The PDK used here is ASAP7 with modified .lib files: the timing, capacitance and power values were changed, while the .lef, .gds and wire RC files are unchanged. All results below are for the modified .lib, and differ from what the original PDK gives.

$ cat src/rtl/button_pkg.sv
// Shared constants and helpers for the push-button conditioning front end.
package button_pkg;

  // Default debounce window: 10 ms of stable samples at 100 MHz.
  localparam int unsigned DEBOUNCE_CYCLES_DEFAULT = 1_000_000;

  // Short window so simulations see several complete debounce events quickly.
  localparam int unsigned DEBOUNCE_CYCLES_SIM = 4;

  // Board clock frequency the default window was derived from.
  localparam int unsigned CLK_HZ = 100_000_000;

  // Counter width able to hold every value from 0 up to the window length.
  function automatic int cnt_width(input int unsigned cycles);
    return $clog2(cycles + 1);
  endfunction

endpackage : button_pkg

$ cat src/rtl/debounce_channel.sv
// One button channel: 2-flop synchronizer, debounce counter, debounced
// state register and a registered edge detector producing one-cycle pulses.
//
// Inputs and outputs are plain levels; there is no valid/ready handshake.
// The raw pin is asynchronous to clk and is only used through the
// synchronizer. All internal state is active-low (1 = released) so that
// reset values match an idle, unpressed button.
module debounce_channel
  import button_pkg::*;
#(
  parameter int unsigned DEBOUNCE_CYCLES = DEBOUNCE_CYCLES_DEFAULT
) (
  input  logic clk,
  input  logic rst_n,
  input  logic but_n,
  output logic pressed,
  output logic press_pulse,
  output logic release_pulse
);

  localparam int CNT_W = cnt_width(DEBOUNCE_CYCLES);

  // Last count value before a pending change is accepted; the counter
  // never goes past it, so there is no wrap-around.
  localparam logic [CNT_W-1:0] CNT_LAST = CNT_W'(DEBOUNCE_CYCLES - 1);

  logic             s1_q, s1_d;
  logic             s2_q, s2_d;
  logic             stable_q, stable_d;
  logic [CNT_W-1:0] cnt_q, cnt_d;
  logic             press_pulse_q, press_pulse_d;
  logic             release_pulse_q, release_pulse_d;

  // Next-state: synchronize, count consecutive disagreeing samples, accept
  // the new level after DEBOUNCE_CYCLES of them, and flag the edge.
  always_comb begin
    s1_d     = but_n;
    s2_d     = s1_q;
    stable_d = stable_q;
    cnt_d    = cnt_q;

    if (s2_q == stable_q) begin
      // A single agreeing sample cancels any pending change.
      cnt_d = '0;
    end else if (cnt_q == CNT_LAST) begin
      stable_d = s2_q;
      cnt_d    = '0;
    end else begin
      cnt_d = cnt_q + CNT_W'(1);
    end

    // Pulses are registered together with stable, so they line up with
    // the cycle in which pressed changes.
    press_pulse_d   = stable_q & ~stable_d;
    release_pulse_d = ~stable_q & stable_d;
  end

  // State registers; reset puts the channel in the released, idle state
  // and clears any in-flight pulse immediately.
  always_ff @(posedge clk or negedge rst_n) begin
    if (!rst_n) begin
      s1_q            <= 1'b1;
      s2_q            <= 1'b1;
      stable_q        <= 1'b1;
      cnt_q           <= '0;
      press_pulse_q   <= 1'b0;
      release_pulse_q <= 1'b0;
    end else begin
      s1_q            <= s1_d;
      s2_q            <= s2_d;
      stable_q        <= stable_d;
      cnt_q           <= cnt_d;
      press_pulse_q   <= press_pulse_d;
      release_pulse_q <= release_pulse_d;
    end
  end

  assign pressed       = ~stable_q;
  assign press_pulse   = press_pulse_q;
  assign release_pulse = release_pulse_q;

endmodule : debounce_channel

$ cat src/rtl/button_conditioner.sv
// Conditions the raw active-low board buttons into debounced active-high
// levels plus one-cycle press and release pulses. Channels are independent
// copies of debounce_channel; simultaneous events pulse in the same cycle.
module button_conditioner
  import button_pkg::*;
#(
  parameter int unsigned N_BUTTONS       = 2,
  parameter int unsigned DEBOUNCE_CYCLES = DEBOUNCE_CYCLES_DEFAULT
) (
  input  logic                 clk,
  input  logic                 rst_n,
  input  logic [N_BUTTONS-1:0] but_n,
  output logic [N_BUTTONS-1:0] pressed,
  output logic [N_BUTTONS-1:0] press_pulse,
  output logic [N_BUTTONS-1:0] release_pulse
);

  // One identical conditioning channel per button.
  for (genvar i = 0; i < int'(N_BUTTONS); i++) begin : g_chan
    debounce_channel #(
      .DEBOUNCE_CYCLES(DEBOUNCE_CYCLES)
    ) u_chan (
      .clk          (clk),
      .rst_n        (rst_n),
      .but_n        (but_n[i]),
      .pressed      (pressed[i]),
      .press_pulse  (press_pulse[i]),
      .release_pulse(release_pulse[i])
    );
  end

endmodule : button_conditioner

$ cat config.mk
export PLATFORM = asap7
export DESIGN_NAME = button_conditioner
export DESIGN_NICKNAME = d
export VERILOG_FILES = /design/src/rtl/button_pkg.sv /design/src/rtl/debounce_channel.sv /design/src/rtl/button_conditioner.sv
export SDC_FILE = /design/constraint.sdc
export NUM_CORES = 1
export LEC_CHECK = 0
export BUFFER_PORTS_ARGS = -buffer_cell BUFx2_ASAP7_75t_R
export CORE_ASPECT_RATIO = 0.75
export CORE_MARGIN = 1
export CORE_UTILIZATION = 58
export CORNER = WC
export DETAILED_ROUTE_END_ITERATION = 10
export PLACE_DENSITY = 0.82
export SYNTH_ARGS = -nofsm -noshare
export SYNTH_HDL_FRONTEND = slang
export SYNTH_SLANG_ARGS = --single-unit
export WC_NLDM_LIB_FILES = /design/modified/asap7sc7p5t_AO_RVT_SS_nldm_211120.lib /design/modified/asap7sc7p5t_INVBUF_RVT_SS_nldm_220122.lib /design/modified/asap7sc7p5t_OA_RVT_SS_nldm_211120.lib /design/modified/asap7sc7p5t_SIMPLE_RVT_SS_nldm_211120.lib /design/modified/asap7sc7p5t_SEQ_RVT_SS_nldm_220123.lib
$ cat constraint.sdc
# times in ps, capacitances in fF
create_clock -name clk -period 350 [get_ports clk]
set_input_delay 70 -clock clk [delete_from_list [all_inputs] [get_ports clk]]
set_output_delay 70 -clock clk [all_outputs]
set_load 2 [all_outputs]
$ cat asap7_excerpts/config.mk
# From asap7/config.mk (excerpt)
# A value set with ?= is a default, which the design's own settings replace.
export DONT_USE_CELLS          = *x1p*_ASAP7* *xp*_ASAP7*
export DONT_USE_CELLS          += SDF* ICG*
export PLACE_DENSITY ?= 0.60
export MIN_ROUTING_LAYER       ?= M2
export MIN_CLK_ROUTING_LAYER   ?= M4
export MAX_ROUTING_LAYER       ?= M7
$ cat asap7_excerpts/tech.lef
# From asap7/lef/asap7_tech_1x_201209.lef (excerpt)
LAYER M1
  TYPE ROUTING ;
  DIRECTION VERTICAL ;
  PITCH 0.036 ;
  WIDTH 0.018 ;
END M1
LAYER M2
  TYPE ROUTING ;
  DIRECTION HORIZONTAL ;
  WIDTH 0.018 ;
  PITCH 0.045 0.036 ;
END M2
LAYER M3
  TYPE ROUTING ;
  DIRECTION VERTICAL ;
  PITCH 0.036 ;
  WIDTH 0.018 ;
END M3
LAYER M4
  TYPE ROUTING ;
  DIRECTION HORIZONTAL ;
  PITCH 0.048 ;
  WIDTH 0.024 ;
END M4
LAYER M5
  TYPE ROUTING ;
  DIRECTION VERTICAL ;
  PITCH 0.048 ;
  WIDTH 0.024 ;
END M5
LAYER M6
  TYPE ROUTING ;
  DIRECTION HORIZONTAL ;
  PITCH 0.064 ;
  WIDTH 0.032 ;
END M6
LAYER M7
  TYPE ROUTING ;
  DIRECTION VERTICAL ;
  PITCH 0.064 ;
  WIDTH 0.032 ;
  TYPE ROUTING ;
  DIRECTION VERTICAL ;
END M7
# From asap7/lef/asap7sc7p5t_28_R_1x_220121a.lef (excerpt)
SITE asap7sc7p5t
  CLASS CORE ;
  SIZE 0.054 BY 0.270 ;
END asap7sc7p5t
$ cat asap7_excerpts/setRC.tcl
# From asap7/setRC.tcl (excerpt)
# kohm/um and fF/um, for estimates until the routed wires are extracted.
set_layer_rc -layer M2 -resistance 4.62311E-02 -capacitance 1.84542E-01
set_layer_rc -layer M3 -resistance 3.63251E-02 -capacitance 1.53955E-01
set_layer_rc -layer M4 -resistance 2.03083E-02 -capacitance 1.89434E-01
set_layer_rc -layer M5 -resistance 1.93005E-02 -capacitance 1.71593E-01
set_layer_rc -layer M6 -resistance 1.18619E-02 -capacitance 1.76146E-01
set_layer_rc -layer M7 -resistance 1.25311E-02 -capacitance 1.47030E-01
set_wire_rc -signal -resistance 3.23151E-02 -capacitance 1.73323E-01
set_wire_rc -clock -resistance 5.13971E-02 -capacitance 1.44549E-01
$ cat asap7_excerpts/modified/cells.lib
/* modified .lib (not the original values) */
/* An excerpt, not the whole library; the values are the modified ones that the flow read. Cells:
   for some kinds of gate, the type with the most instances after synthesis (run 1). Some cells of
   the worst setup path after synthesis (run 1) are included. Delay tables are given for some arcs
   of that path, cut to the rows and columns near its slews and loads. Of an arc's conditions, only
   those that set its delay on the path are kept. The other tables are samples, cut to their first
   index points. Units and nominal conditions, the same in each file, are given once. Other cells,
   attributes and tables are omitted. */
/* /design/modified/asap7sc7p5t_AO_RVT_SS_nldm_211120.lib (modified) */
library (asap7sc7p5t_AO_RVT_SS_nldm_211120) {
  delay_model : table_lookup;
  capacitive_load_unit (1,ff);
  leakage_power_unit : "1pW";
  time_unit : "1ps";
  voltage_unit : "1V";
  nom_voltage : 0.63;
  lu_table_template (delay_template_7x7_x1) {
    variable_1 : input_net_transition;
    variable_2 : total_output_net_capacitance;
  }
  cell (AOI21x1_ASAP7_75t_R) {
    area : 0.11664;
    leakage_power () {
      value : 3707.98;
    }
    pin (Y) {
      direction : output;
      function : "(!A1 * !B) + (!A2 * !B)";
    }
    pin (A1) {
      direction : input;
      capacitance : 1.15298;
      rise_capacitance : 1.14331;
      fall_capacitance : 1.15298;
    }
    pin (A2) {
      direction : input;
      capacitance : 0.991594;
      rise_capacitance : 0.991594;
      fall_capacitance : 0.989075;
    }
    pin (B) {
      direction : input;
      capacitance : 1.19431;
      rise_capacitance : 1.19431;
      fall_capacitance : 1.19195;
    }
  }
  cell (AOI221x1_ASAP7_75t_R) {
    area : 0.20412;
    pin (Y) {
      direction : output;
      function : "(!A1 * !B1 * !C) + (!A1 * !B2 * !C) + (!A2 * !B1 * !C) + (!A2 * !B2 * !C)";
      timing () {
        related_pin : "B1";
        timing_sense : negative_unate;
        timing_type : combinational;
        when : "(A1 * !A2 * B2 * !C)";
        cell_rise (delay_template_7x7_x1) {
          index_1 ("20, 40, 80");
          index_2 ("0.72, 1.44");
          values ( \
            "15.2022, 19.8278", \
            "17.7921, 22.8536", \
            "21.1505, 27.1789" \
          );
        }
      }
    }
    pin (A1) {
      direction : input;
      capacitance : 0.919389;
      rise_capacitance : 0.905888;
      fall_capacitance : 0.919389;
    }
    pin (A2) {
      direction : input;
      capacitance : 0.868815;
      rise_capacitance : 0.864444;
      fall_capacitance : 0.868815;
    }
    pin (B1) {
      direction : input;
      capacitance : 0.92079;
      rise_capacitance : 0.911486;
      fall_capacitance : 0.92079;
    }
    pin (B2) {
      direction : input;
      capacitance : 0.876101;
      rise_capacitance : 0.872838;
      fall_capacitance : 0.876101;
    }
    pin (C) {
      direction : input;
      capacitance : 0.914616;
      rise_capacitance : 0.914616;
      fall_capacitance : 0.912718;
    }
  }
}
/* /design/modified/asap7sc7p5t_INVBUF_RVT_SS_nldm_220122.lib (modified) */
library (asap7sc7p5t_INVBUF_RVT_SS_nldm_211120) {
  lu_table_template (delay_template_7x7_x1) {
    variable_1 : input_net_transition;
    variable_2 : total_output_net_capacitance;
  }
  cell (BUFx2_ASAP7_75t_R) {
    area : 0.0729;
    leakage_power () {
      value : 3149.45;
    }
    pin (Y) {
      direction : output;
      function : "A";
    }
    pin (A) {
      direction : input;
      capacitance : 0.58754;
      rise_capacitance : 0.58754;
      fall_capacitance : 0.587395;
    }
  }
  cell (BUFx6f_ASAP7_75t_R) {
    area : 0.1458;
    pin (Y) {
      direction : output;
      function : "A";
      timing () {
        related_pin : "A";
        timing_sense : positive_unate;
        timing_type : combinational;
        cell_fall (delay_template_7x7_x1) {
          index_1 ("20, 40");
          index_2 ("5.76, 11.52, 23.04");
          values ( \
            "23.8224, 28.0002, 35.3966", \
            "28.9312, 33.087, 40.4571" \
          );
        }
      }
    }
    pin (A) {
      direction : input;
      capacitance : 1.29832;
      rise_capacitance : 1.29832;
      fall_capacitance : 1.2969;
    }
  }
  cell (INVx1_ASAP7_75t_R) {
    area : 0.04374;
    leakage_power () {
      value : 1145.6;
    }
    pin (Y) {
      direction : output;
      function : "!A";
      timing () {
        related_pin : "A";
        timing_sense : negative_unate;
        timing_type : combinational;
        cell_rise (delay_template_7x7_x1) {
          index_1 ("5, 10, 20");
          index_2 ("0.72, 1.44");
          values ( \
            "10.2341, 15.062", \
            "12.0567, 16.9179", \
            "15.6663, 20.6297" \
          );
        }
      }
    }
    pin (A) {
      direction : input;
      capacitance : 0.596129;
      rise_capacitance : 0.596129;
      fall_capacitance : 0.595455;
    }
  }
}
/* /design/modified/asap7sc7p5t_OA_RVT_SS_nldm_211120.lib (modified) */
library (asap7sc7p5t_OA_RVT_SS_nldm_211120) {
  lu_table_template (delay_template_7x7_x1) {
    variable_1 : input_net_transition;
    variable_2 : total_output_net_capacitance;
  }
  power_lut_template (power_template_7x7_x1) {
    variable_1 : input_transition_time;
    variable_2 : total_output_net_capacitance;
  }
  cell (OAI21x1_ASAP7_75t_R) {
    area : 0.11664;
    leakage_power () {
      value : 2520.16;
    }
    pin (Y) {
      direction : output;
      function : "(!A1 * !A2) + (!B)";
      timing () {
        related_pin : "A1";
        timing_sense : negative_unate;
        timing_type : combinational;
        cell_rise (delay_template_7x7_x1) {
          index_1 ("5, 10");
          index_2 ("0.72, 1.44");
          values ( \
            "11.183, 14.6433", \
            "12.2269, 15.6709" \
          );
        }
      }
      internal_power () {
        related_pin : "B";
        when : "(!A1 * A2)";
        rise_power (power_template_7x7_x1) {
          index_1 ("5, 10");
          index_2 ("0.72, 1.44");
          values ( \
            "0.252504, 0.255663", \
            "0.248015, 0.251168" \
          );
        }
      }
    }
    pin (A1) {
      direction : input;
      capacitance : 1.10022;
      rise_capacitance : 1.10022;
      fall_capacitance : 1.08977;
    }
    pin (A2) {
      direction : input;
      capacitance : 0.935573;
      rise_capacitance : 0.935573;
      fall_capacitance : 0.933574;
    }
    pin (B) {
      direction : input;
      capacitance : 1.24929;
      rise_capacitance : 1.2483;
      fall_capacitance : 1.24929;
    }
  }
}
/* /design/modified/asap7sc7p5t_SIMPLE_RVT_SS_nldm_211120.lib (modified) */
library (asap7sc7p5t_SIMPLE_RVT_SS_nldm_211120) {
  lu_table_template (delay_template_7x7_x1) {
    variable_1 : input_net_transition;
    variable_2 : total_output_net_capacitance;
  }
  power_lut_template (power_template_7x7_x1) {
    variable_1 : input_transition_time;
    variable_2 : total_output_net_capacitance;
  }
  cell (AND3x1_ASAP7_75t_R) {
    area : 0.08748;
    leakage_power () {
      value : 1975.22;
    }
    pin (Y) {
      direction : output;
      function : "(A * B * C)";
      timing () {
        related_pin : "A";
        timing_sense : positive_unate;
        timing_type : combinational;
        cell_rise (delay_template_7x7_x1) {
          index_1 ("5, 10");
          index_2 ("0.72, 1.44, 2.88");
          values ( \
            "17.7996, 21.0377, 26.6551", \
            "18.4715, 21.6905, 27.324" \
          );
        }
      }
      internal_power () {
        related_pin : "C";
        rise_power (power_template_7x7_x1) {
          index_1 ("5, 10, 20");
          index_2 ("0.72, 1.44");
          values ( \
            "0.12358, 0.128172", \
            "0.12063, 0.125121", \
            "0.116522, 0.120728" \
          );
        }
      }
    }
    pin (A) {
      direction : input;
      capacitance : 0.823002;
      rise_capacitance : 0.820569;
      fall_capacitance : 0.823002;
    }
    pin (B) {
      direction : input;
      capacitance : 0.766699;
      rise_capacitance : 0.766699;
      fall_capacitance : 0.752976;
    }
    pin (C) {
      direction : input;
      capacitance : 0.765514;
      rise_capacitance : 0.765514;
      fall_capacitance : 0.749139;
    }
  }
  cell (NAND2x1_ASAP7_75t_R) {
    area : 0.08748;
    leakage_power () {
      value : 1285.07;
    }
    pin (Y) {
      direction : output;
      function : "(!A) + (!B)";
      timing () {
        related_pin : "A";
        timing_sense : negative_unate;
        timing_type : combinational;
        cell_rise (delay_template_7x7_x1) {
          index_1 ("5, 10");
          index_2 ("0.72, 1.44");
          values ( \
            "13.5866, 17.8947", \
            "15.079, 19.4241" \
          );
        }
      }
    }
    pin (A) {
      direction : input;
      capacitance : 1.3781;
      rise_capacitance : 1.3781;
      fall_capacitance : 1.32971;
    }
    pin (B) {
      direction : input;
      capacitance : 1.37742;
      rise_capacitance : 1.37728;
      fall_capacitance : 1.37742;
    }
  }
  cell (NOR3x1_ASAP7_75t_R) {
    area : 0.16038;
    leakage_power () {
      value : 2463;
    }
    pin (Y) {
      direction : output;
      function : "(!A * !B * !C)";
      timing () {
        related_pin : "A";
        timing_sense : negative_unate;
        timing_type : combinational;
        cell_rise (delay_template_7x7_x1) {
          index_1 ("5, 10");
          index_2 ("0.72, 1.44, 2.88");
          values ( \
            "8.05985, 10.8527, 16.2836", \
            "8.67796, 11.5011, 16.9613" \
          );
        }
      }
    }
    pin (A) {
      direction : input;
      capacitance : 1.50871;
      rise_capacitance : 1.50871;
      fall_capacitance : 1.50298;
    }
    pin (B) {
      direction : input;
      capacitance : 1.46247;
      rise_capacitance : 1.41863;
      fall_capacitance : 1.46247;
    }
    pin (C) {
      direction : input;
      capacitance : 1.40743;
      rise_capacitance : 1.35499;
      fall_capacitance : 1.40743;
    }
  }
  cell (OR3x1_ASAP7_75t_R) {
    area : 0.08748;
    leakage_power () {
      value : 2800.05;
    }
    pin (Y) {
      direction : output;
      function : "(A) + (B) + (C)";
    }
    pin (A) {
      direction : input;
      capacitance : 0.697457;
      rise_capacitance : 0.697457;
      fall_capacitance : 0.696518;
    }
    pin (B) {
      direction : input;
      capacitance : 0.648847;
      rise_capacitance : 0.640472;
      fall_capacitance : 0.648847;
    }
    pin (C) {
      direction : input;
      capacitance : 0.649508;
      rise_capacitance : 0.638162;
      fall_capacitance : 0.649508;
    }
  }
  cell (OR3x2_ASAP7_75t_R) {
    area : 0.10206;
    pin (Y) {
      direction : output;
      function : "(A) + (B) + (C)";
      timing () {
        related_pin : "A";
        timing_sense : positive_unate;
        timing_type : combinational;
        cell_fall (delay_template_7x7_x1) {
          index_1 ("10, 20");
          index_2 ("2.88, 5.76");
          values ( \
            "45.5323, 53.4412", \
            "47.1929, 55.1053" \
          );
        }
      }
    }
    pin (A) {
      direction : input;
      capacitance : 0.69817;
      rise_capacitance : 0.69817;
      fall_capacitance : 0.696948;
    }
    pin (B) {
      direction : input;
      capacitance : 0.646125;
      rise_capacitance : 0.63706;
      fall_capacitance : 0.646125;
    }
    pin (C) {
      direction : input;
      capacitance : 0.683636;
      rise_capacitance : 0.672874;
      fall_capacitance : 0.683636;
    }
  }
  cell (OR4x1_ASAP7_75t_R) {
    area : 0.10206;
    pin (Y) {
      direction : output;
      function : "(A) + (B) + (C) + (D)";
      timing () {
        related_pin : "D";
        timing_sense : positive_unate;
        timing_type : combinational;
        cell_fall (delay_template_7x7_x1) {
          index_1 ("10, 20, 40");
          index_2 ("1.44, 2.88");
          values ( \
            "50.0914, 57.968", \
            "51.4979, 59.372", \
            "53.9893, 61.8574" \
          );
        }
      }
    }
    pin (A) {
      direction : input;
      capacitance : 0.703565;
      rise_capacitance : 0.703565;
      fall_capacitance : 0.699986;
    }
    pin (B) {
      direction : input;
      capacitance : 0.647548;
      rise_capacitance : 0.639421;
      fall_capacitance : 0.647548;
    }
    pin (C) {
      direction : input;
      capacitance : 0.642433;
      rise_capacitance : 0.632393;
      fall_capacitance : 0.642433;
    }
    pin (D) {
      direction : input;
      capacitance : 0.666681;
      rise_capacitance : 0.65442;
      fall_capacitance : 0.666681;
    }
  }
  cell (OR5x1_ASAP7_75t_R) {
    area : 0.11664;
    pin (Y) {
      direction : output;
      function : "(A) + (B) + (C) + (D) + (E)";
      timing () {
        related_pin : "E";
        timing_sense : positive_unate;
        timing_type : combinational;
        cell_fall (delay_template_7x7_x1) {
          index_1 ("40, 80");
          index_2 ("0.72, 1.44");
          values ( \
            "59.9014, 65.422", \
            "63.9387, 69.4383" \
          );
        }
      }
    }
    pin (A) {
      direction : input;
      capacitance : 0.613484;
      rise_capacitance : 0.613484;
      fall_capacitance : 0.61084;
    }
    pin (B) {
      direction : input;
      capacitance : 0.552119;
      rise_capacitance : 0.544199;
      fall_capacitance : 0.552119;
    }
    pin (C) {
      direction : input;
      capacitance : 0.550156;
      rise_capacitance : 0.539847;
      fall_capacitance : 0.550156;
    }
    pin (D) {
      direction : input;
      capacitance : 0.551782;
      rise_capacitance : 0.539638;
      fall_capacitance : 0.551782;
    }
    pin (E) {
      direction : input;
      capacitance : 0.599021;
      rise_capacitance : 0.585621;
      fall_capacitance : 0.599021;
    }
  }
  cell (TIEHIx1_ASAP7_75t_R) {
    area : 0.04374;
    leakage_power () {
      value : 1.44451;
    }
    pin (H) {
      direction : output;
      function : "1";
    }
  }
  cell (XOR2x2_ASAP7_75t_R) {
    area : 0.16038;
    leakage_power () {
      value : 4246.07;
    }
    pin (Y) {
      direction : output;
      function : "(A * !B) + (!A * B)";
      timing () {
        related_pin : "A";
        timing_sense : positive_unate;
        timing_type : combinational;
        when : "!B";
        cell_rise (delay_template_7x7_x1) {
          index_1 ("5, 10");
          index_2 ("1.44, 2.88, 5.76");
          values ( \
            "22.6776, 26.8692, 34.0913", \
            "23.6776, 27.8602, 35.0772" \
          );
        }
      }
    }
    pin (A) {
      direction : input;
      capacitance : 1.27088;
      rise_capacitance : 1.17526;
      fall_capacitance : 1.27088;
    }
    pin (B) {
      direction : input;
      capacitance : 1.35173;
      rise_capacitance : 1.35173;
      fall_capacitance : 1.33973;
    }
  }
}
/* /design/modified/asap7sc7p5t_SEQ_RVT_SS_nldm_220123.lib (modified) */
library (asap7sc7p5t_SEQ_RVT_SS_nldm_220123) {
  lu_table_template (delay_template_7x7) {
    variable_1 : input_net_transition;
    variable_2 : total_output_net_capacitance;
  }
  power_lut_template (passive_power_template_7x1) {
    variable_1 : input_transition_time;
  }
  cell (DFFASRHQNx1_ASAP7_75t_R) {
    area : 0.37908;
    leakage_power () {
      value : 8409.22;
    }
    pin (QN) {
      direction : output;
      function : "IQN";
      timing () {
        related_pin : "CLK";
        timing_sense : non_unate;
        timing_type : rising_edge;
        cell_fall (delay_template_7x7) {
          index_1 ("5, 10");
          index_2 ("2.88, 5.76, 11.52");
          values ( \
            "64.4143, 77.1553, 97.4082", \
            "65.565, 78.2973, 98.5726" \
          );
        }
      }
    }
    pin (CLK) {
      direction : input;
      capacitance : 0.520778;
      rise_capacitance : 0.520778;
      fall_capacitance : 0.520075;
      internal_power () {
        when : "(!D * !RESETN * !SETN * !QN)";
        rise_power (passive_power_template_7x1) {
          index_1 ("5, 10, 20");
          values ( \
            "0.282316, 0.280226, 0.276914" \
          );
        }
      }
    }
    pin (D) {
      direction : input;
      capacitance : 0.633373;
      rise_capacitance : 0.633373;
      fall_capacitance : 0.626032;
    }
    pin (RESETN) {
      direction : input;
      capacitance : 0.84483;
      rise_capacitance : 0.84483;
      fall_capacitance : 0.841279;
    }
    pin (SETN) {
      direction : input;
      capacitance : 1.23169;
      rise_capacitance : 1.23169;
      fall_capacitance : 1.23108;
    }
    ff (IQN,IQNN) {
      clear : "!SETN";
      clocked_on : "CLK";
      next_state : "!D";
      preset : "!RESETN";
    }
  }
}
(results with the modified .lib)
The excerpt's cells in the synthesized netlist (run 1)
{ "synth_cells_by_type": {"columns": ["cell", "count", "area_um2"], "rows": [
  ["DFFASRHQNx1", 50, 18.954],
  ["INVx1", 26, 1.137],
  ["AND3x1", 21, 1.837],
  ["OR3x1", 18, 1.575],
  ["BUFx2", 17, 1.239],
  ["OAI21x1", 14, 1.633],
  ["NAND2x1", 14, 1.225],
  ["OR4x1", 11, 1.123],
  ["NOR3x1", 5, 0.802],
  ["XOR2x2", 5, 0.802],
  ["OR5x1", 5, 0.583],
  ["AOI21x1", 3, 0.350],
  ["AOI221x1", 1, 0.204],
  ["BUFx6f", 1, 0.146],
  ["OR3x2", 1, 0.102],
  ["TIEHIx1", 1, 0.044],
  ["types not in the excerpt (15)", 58, 6.284],
  ["total", 251, 38.039]
]} }

Slew, load and delay along the worst setup path after synthesis (run 1)
Ideal clock, no wire load.
{ "synth_launch": {"kind": "flip-flop to flip-flop", "launch_clk_at_ps": 0.0} }
{ "synth_path_arcs": {"columns": ["cell", "pins", "edge_in_out", "input_slew_ps", "fanout", "load_fF", "cell_delay_ps", "out_arrival_ps"], "rows": [
  ["DFFASRHQNx1", "CLK->QN", "rise->fall", 0.0, 5, 4.34, 69.7, 69.7],
  ["OR5x1", "E->Y", "fall->fall", 45.8, 1, 1.30, 64.9, 134.7],
  ["BUFx6f", "A->Y", "fall->fall", 25.5, 10, 9.86, 28.2, 162.8],
  ["OR3x2", "A->Y", "fall->fall", 17.7, 7, 4.92, 52.4, 215.3],
  ["OR4x1", "D->Y", "fall->fall", 31.9, 2, 1.66, 54.2, 269.5],
  ["AOI221x1", "B1->Y", "fall->rise", 25.2, 1, 0.63, 15.3, 284.8]
]} }
{ "synth_path_end": {"arrival_ps": 284.8, "required_time_ps": 327.3, "path_slack_ps": 42.5} }

(results with the modified .lib)
==> impl_metrics.py, run 1 <==
metrics = {
    "synthesis": {
        "synthesis.area_um2": 38.0,
        "parity_gate_share_of_the_synthesized_area_counting_xor_and_xnor_cells_pct": 3.37,
        "main_combinational_cell_family_by_area_after_synthesis": "simple AND/OR/NAND/NOR gates",
        "synth_simple_gate_area_share_pct": 29.6,
        "synthArstFlopShare_pct": 100,
        "ys.warnings.count": 1,
        "fraction_of_the_mapped_netlist_area_in_compound_gates_pct": 10.2,
        "synth_top_flop_cell": "DFFASRHQNx1_ASAP7_75t_R",
        "syn_inst": 251,
        "synth_cell_type_count": 31,
        "synthAdderAreaFrac_pct": 0,
        "synth.yosys.seq_area_share_pct": 49.8,
        "ys_ff_latch": 50,
        "postSynthAreaPerCell_um2": 0.152,
    },
    "layout": {
        "design_area_um2": 42.5,
        "insertedDiodeCount": 0,
        "design.final.nets": 315,
        "layout-drive-gt1-share_pct": 21.5,
        "synthToLayoutAreaGrowth_pct": 11.8,
    },
    "timing": {
        "worst-slew-pin-transition_ps": 138,
        "worst_hold_margin_ps": 19.6,
        "crit_share_post_route_pct": 95.5,
        "setup_viol": 0,
        "final_hold_viol_count": 0,
        "final_period_minus_worst_setup_slack_ps": 334,
        "clock_skew_ps": 8.23,
        "max_freq_mhz": 2990,
        "setup-tns-final_ps": 0,
        "max-slew-margin-rel_pct": 56.8,
        "timing_max_transition_violations_final": 0,
        "rsz0062_at_grt": "no",
    },
    "setup_path": {
        "ff2ff_path_depth": 5,
        "timing.critical_path.required_ps": 398,
        "worstReg2RegStart": "g_chan[0].u_chan.cnt_q[2]",
        "r2r_end": "g_chan[0].u_chan.stable_q",
        "timing.critical_path.from_type": "flop",
        "worst-path-max-fanout": 9,
        "rrSetupSlack_ps": 16,
        "critPathKind": "reg -> reg",
        "slowest_stage": "OR5x1_ASAP7_75t_R",
        "critical_path.cell_chain": "OR5x1 -> OR2x2 -> OR4x1 -> BUFx2 -> AOI21x1",
        "setup.worst_path.end_class": "flop",
        "worst-endpoint-arrival_ps": 382,
        "critical_path.max_stage_delay_ps": 96,
    },
    "clock_tree": {
        "ctsLongestPathBuffers": 2,
        "h-tree-depth": 2,
        "post-cts-setup-buffer-count": 0,
        "cts_resized": 0,
        "clock_tree.root_cell": "BUFx2_ASAP7_75t_R",
        "number_of_clock_buffers_inserted_by_tritoncts": 5,
        "tritoncts_num_sinks": 50,
        "clk_latency_ps": 66,
        "cts.reportedPaths.clkPinSlew_ps": 54,
        "tritoncts": "built",
    },
    "outcome": {
        "run_status": "complete, no violations",
    },
    "floorplanning": {
        "floorplan.die.width_um": 11.4,
        "core_area_um2": 62.7,
        "io-pin-count": 10,
        "initial_util_pct": 60.7,
        "rows": 25,
        "die_area_um2": 102,
        "die-height_um": 9.01,
    },
    "routing": {
        "vias_per_cell": 6.89,
        "ant_nets": 0,
        "drc": 0,
        "drc_violation_total_after_the_first_tritonroute_iteration": 71,
        "wl_m3_um": 287,
        "detail_route.wirelength_um": 607,
        "m4RoutedLength_um": 69,
        "via_count": 2494,
        "drt-pass1-iter-count": 3,
        "routedLengthm2_um": 241,
        "routed_wire_length_per_instance_um": 1.68,
    },
    "hold_path": {
        "hold_depth": 2,
        "min_delay_worst_endpoint": "g_chan[0].u_chan.s1_q",
        "hold_start": "but_n[0]",
        "hp-class": "in -> reg",
    },
    "global_route": {
        "grt.total_usage_pct": 7.99,
        "grt_remaining_overflow": 0,
        "grt_start_max_net_pins": 21,
        "grt_pass1_vias": 2291,
        "grt_first_pass_wirelength_um": 1040,
    },
    "power_and_ir_drop": {
        "irDropWorstVdd_mv": 1.53,
        "power-per-cell-area_mw_per_mm2": 4500,
        "cellLeakagePower_nw": 669,
    },
    "place": {
        "placement.cell_area_um2": 41.8,
        "gpl.final_weighted_congestion": 0.601,
        "placement.io_buffers": 9,
        "place_hpwl_um": 454,
    },
    "flow_run": {
        "timing.max_cap.violations": 0,
    },
}
## registers in the layout (all words and copies together), names as in the netlist
register / cells
g_chan.u_chan.cnt_q: 40
g_chan.u_chan.press_pulse: 2
g_chan.u_chan.release_pulse: 2
g_chan.u_chan.s1_q: 2
g_chan.u_chan.s2_q: 2
g_chan.u_chan.stable_q: 2
## power by group
part / internal (W) / leakage (nW) / switching (W)
Sequential: 0.000103 / 197 / 0.00000236
Clock: 0.0000222 / 14.3 / 0.0000460
Combinational: 0.00000615 / 457 / 0.0000110
Total: 0.000132 / 669 / 0.0000593
## per-layer routing
layer,vias to the layer above,share of wire (%),track usage [%]
M1,943,-,-
M2,1390,40,20.9
M3,151,47,14.3
M4,10,11,2.10
M5,0,1.6,2.10
M6,0,0,0
M7,-,0,0
## critical path: cells and delay by family (launching register included)
family                 cells  cell delay, ps
AND/OR/NAND/NOR            3             188
flip-flops                 1              74
buffers and inverters      1              37
AO/OA/AOI/OAI              1              14
## metrics by stage
step                setup WS [ps]  cells  util (%)  power [W]
global route                 10.4    362      67.9   0.000197
floorplan                    42.5    300         -   0.000121
CTS                          17.6    362      67.9   0.000193
detailed placement           24.4    352      66.6   0.000126
global placement             31.1    352      66.6   0.000126
finish                       15.9    362      67.9   0.000192
## cell usage after synthesis, types with 2 or more instances
cell | number | share of area [%]
AND2x2_ASAP7_75t_R | 3 | 0.69
AND3x1_ASAP7_75t_R | 21 | 4.8
AND4x1_ASAP7_75t_R | 16 | 4.3
AND5x1_ASAP7_75t_R | 3 | 0.92
AO21x1_ASAP7_75t_R | 3 | 0.69
AO31x2_ASAP7_75t_R | 2 | 1.2
AOI21x1_ASAP7_75t_R | 3 | 0.92
BUFx2_ASAP7_75t_R | 17 | 3.3
DFFASRHQNx1_ASAP7_75t_R | 50 | 50
INVx1_ASAP7_75t_R | 26 | 3.0
NAND2x1_ASAP7_75t_R | 14 | 3.2
NOR2x1_ASAP7_75t_R | 5 | 1.1
NOR3x1_ASAP7_75t_R | 5 | 2.1
OA211x2_ASAP7_75t_R | 3 | 0.92
OA21x2_ASAP7_75t_R | 4 | 1.1
OAI21x1_ASAP7_75t_R | 14 | 4.3
OR2x2_ASAP7_75t_R | 11 | 2.5
OR3x1_ASAP7_75t_R | 18 | 4.1
OR4x1_ASAP7_75t_R | 11 | 3.0
OR5x1_ASAP7_75t_R | 5 | 1.5
XNOR2x2_ASAP7_75t_R | 3 | 1.3
XOR2x2_ASAP7_75t_R | 5 | 2.1
## layout make-up
class	count	area, µm²
flip-flops and latches	50	19.0
well taps	50	1.46
repair buffers	23	1.75
fillers	321	20.1
clock inverters	1	0.0729
inverters	26	1.14
multi-input cells	155	16.4
clock buffers	7	0.554
tie cells	50	2.19
## what timing repair did
item                                   4_1_cts  5_1_grt
endpoints found under the hold margin        2        0
hold buffers                                 2        0
setup endpoints to repair                    0        0
## how the worst max path moves through the flow
stage	startpoint	endpoint	depth (start not counted)
global route	g_chan[0].u_chan.cnt_q[2]	g_chan[0].u_chan.stable_q	5
finish	g_chan[0].u_chan.cnt_q[2]	g_chan[0].u_chan.stable_q	5
detailed placement	g_chan[0].u_chan.cnt_q[2]	g_chan[0].u_chan.stable_q	5
global placement	g_chan[0].u_chan.cnt_q[2]	g_chan[0].u_chan.release_pulse	5
floorplan	g_chan[0].u_chan.cnt_q[0]	g_chan[0].u_chan.cnt_q[15]	5
CTS	g_chan[0].u_chan.cnt_q[2]	g_chan[0].u_chan.stable_q	5
## cells in the final DEF, fill, tap and decap left out, types with 4 or more instances in the layout
master                    n
AND3x1_ASAP7_75t_R       21
AND4x1_ASAP7_75t_R       16
BUFx2_ASAP7_75t_R        28
DFFASRHQNx1_ASAP7_75t_R  50
INVx1_ASAP7_75t_R        26
NAND2x1_ASAP7_75t_R      14
NOR2x1_ASAP7_75t_R        5
NOR3x1_ASAP7_75t_R        5
OA21x2_ASAP7_75t_R        4
OAI21x1_ASAP7_75t_R      14
OR2x2_ASAP7_75t_R        11
OR3x1_ASAP7_75t_R        18
OR4x1_ASAP7_75t_R        11
OR5x1_ASAP7_75t_R         5
TIEHIx1_ASAP7_75t_R      50
XOR2x2_ASAP7_75t_R        5
## kinds of logic after synthesis
logic type | after synthesis
compound gates | 31
flops | 50
xor+xnor | 8
other cells | 1
buf+inv | 45
simple gates | 116
Note: power is estimated with default switching activity, not from simulation.
==> inputs of run 2 (changes only) <==
Settings changed: CORE_ASPECT_RATIO 0.75 to 1.5.
(results with the modified .lib)
==> impl_metrics.py, run 2 (synthesis results as in run 1) <==
metrics = {
    "floorplanning": {
        "rows": 36,
        "core_area_um2": 63.5,
        "io-pin-count": 10,
        "die-height_um": 11.9,
        "initial_util_pct": 59.9,
        "die_area_um2": 103,
        "floorplan.die.width_um": 8.61,
    },
    "timing": {
        "setup-tns-final_ps": 0,
        "setup_viol": 0,
        "crit_share_post_route_pct": 92.1,
        "timing_max_transition_violations_final": 0,
        "clock_skew_ps": 8.86,
        "final_hold_viol_count": 0,
        "final_period_minus_worst_setup_slack_ps": 322,
        "rsz0062_at_grt": "no",
        "max-slew-margin-rel_pct": 59.0,
        "finalWorstSetupSlack_ps": 27.5,
        "max_freq_mhz": 3100,
        "worst-slew-pin-transition_ps": 131,
    },
    "clock_tree": {
        "number_of_clock_buffers_inserted_by_tritoncts": 5,
        "tritoncts": "built",
        "h-tree-depth": 2,
        "ctsLongestPathBuffers": 2,
        "clock_tree.root_cell": "BUFx2_ASAP7_75t_R",
        "clk_latency_ps": 67,
        "cts.reportedPaths.clkPinSlew_ps": 58,
        "tritoncts_num_sinks": 50,
        "post-cts-setup-buffer-count": 0,
    },
    "setup_path": {
        "worst-endpoint-arrival_ps": 371,
        "timing.critical_path.required_ps": 398,
        "critPathKind": "reg -> reg",
        "slowest_stage": "OR5x1_ASAP7_75t_R",
        "critical_path.max_stage_delay_ps": 86,
        "ff2ff_path_depth": 5,
        "worstReg2RegStart": "g_chan[0].u_chan.cnt_q[2]",
        "worst-path-max-fanout": 7,
        "critical_path.cell_chain": "OR5x1 -> OR2x2 -> OR4x1 -> BUFx2 -> NOR3x1",
        "timing.critical_path.from_type": "flop",
        "rrSetupSlack_ps": 28,
        "setup.worst_path.end_class": "flop",
        "r2r_end": "g_chan[0].u_chan.release_pulse",
    },
    "layout": {
        "largest_register_ff_count": 40,
        "layout-drive-gt1-share_pct": 21.5,
        "insertedDiodeCount": 0,
        "max_flop_register": "g_chan.u_chan.cnt_q",
        "synthToLayoutAreaGrowth_pct": 13.6,
        "layout_common_cells": "DFFASRHQNx1_ASAP7_75t_R, TIEHIx1_ASAP7_75t_R, BUFx2_ASAP7_75t_R",
        "final_util_pct": 68.0,
        "design.final.nets": 315,
        "layout.cells.non_filler": 384,
    },
    "hold_path": {
        "hp-class": "in -> reg",
        "min_delay_worst_endpoint": "g_chan[0].u_chan.s1_q",
        "hold_start": "but_n[0]",
        "hold_depth": 2,
    },
    "routing": {
        "detail_route.wirelength_um": 613,
        "routed_wire_length_per_instance_um": 1.60,
        "vias_per_cell": 6.51,
        "drc_violation_total_after_the_first_tritonroute_iteration": 34,
        "via_count": 2500,
        "drc": 0,
        "ant_nets": 0,
        "drt-pass1-iter-count": 3,
    },
    "power_and_ir_drop": {
        "irDropWorstVdd_mv": 1.91,
        "power-per-cell-area_mw_per_mm2": 4450,
        "cellLeakagePower_nw": 672,
        "report.power.total_w": 0.000192,
    },
    "global_route": {
        "grt_pass1_vias": 2296,
        "grt_first_pass_wirelength_um": 1020,
        "grt_start_max_net_pins": 33,
        "grt_remaining_overflow": 0,
        "grt.total_usage_pct": 7.76,
    },
    "place": {
        "place_hpwl_um": 455,
        "dpl_ws_ps": 38.2,
        "placement.io_buffers": 9,
        "place.detailed.instances": 374,
        "gpl.final_weighted_congestion": 0.540,
    },
    "flow_run": {
        "timing.max_cap.violations": 0,
    },
    "outcome": {
        "run_status": "complete, no violations",
    },
}
run 2: cell types whose count changed in the layout (fill, tap and decap cells not counted), sizes merged:
cell  before  now
BUF       30   29
INV       27   28
run 2: timing repair:
action | 4_1_cts | 5_1_grt
endpoints found under the hold margin | 2 | 0
gates resized for setup | 0 | 0
hold buffers | 2 | 0
run 2: routing by layer:
metal | wire length, µm | global-route usage, %
M4 | 50 | 1.58
M7 | 0 | 0
M6 | 0 | 0
M3 | 360 | 18.7
M2 | 189 | 14.7
M5 | 13 | 2.55
run 2: final cells by class:
cell class | count | area [µm²]
tie | 50 | 2.19
clock buffer | 6 | 0.481
fill | 340 | 20.3
clock inverter | 2 | 0.175
multi-input combinational | 155 | 16.4
tap | 72 | 2.10
timing repair buffer | 23 | 1.75
sequential | 50 | 19.0
inverter | 26 | 1.14
run 2: worst max-delay path by stage:
stage | startpoint | to | slack (ps) | cells after the start
2_1_floorplan | g_chan[0].u_chan.cnt_q[0] | g_chan[0].u_chan.cnt_q[15] | 43 | 5
3_3_place_gp | g_chan[0].u_chan.cnt_q[2] | g_chan[0].u_chan.release_pulse | 42 | 5
3_5_place_dp | g_chan[0].u_chan.cnt_q[2] | g_chan[0].u_chan.release_pulse | 38 | 5
4_1_cts | g_chan[0].u_chan.cnt_q[2] | g_chan[0].u_chan.release_pulse | 29 | 5
5_1_grt | g_chan[0].u_chan.cnt_q[2] | g_chan[0].u_chan.stable_q | 21 | 5
6_report | g_chan[0].u_chan.cnt_q[2] | g_chan[0].u_chan.release_pulse | 28 | 5
run 2: worst max-delay path, delay by kind of cell (launching register included):
family | cells | cell delay, ps
flip-flops | 1 | 75
buffers and inverters | 1 | 38
AND/OR/NAND/NOR | 4 | 190
run 2: power breakdown:
| group | total, W | switching, W | internal [W] |
|---|---|---|---|
| sequential | 0.000106 | 0.00000230 | 0.000103 |
| combinational | 0.0000172 | 0.0000109 | 0.00000589 |
| clock | 0.0000695 | 0.0000479 | 0.0000216 |
run 2: stage by stage:
step / cell area [µm²] / hold WS (ps)
after floorplan: 40.2 / 43.4
after global placement: 42.4 / 44.8
after detailed placement: 42.4 / 46.0
after CTS: 43.2 / 17.0
after global routing: 43.2 / 12.7
final: 43.2 / 18.0
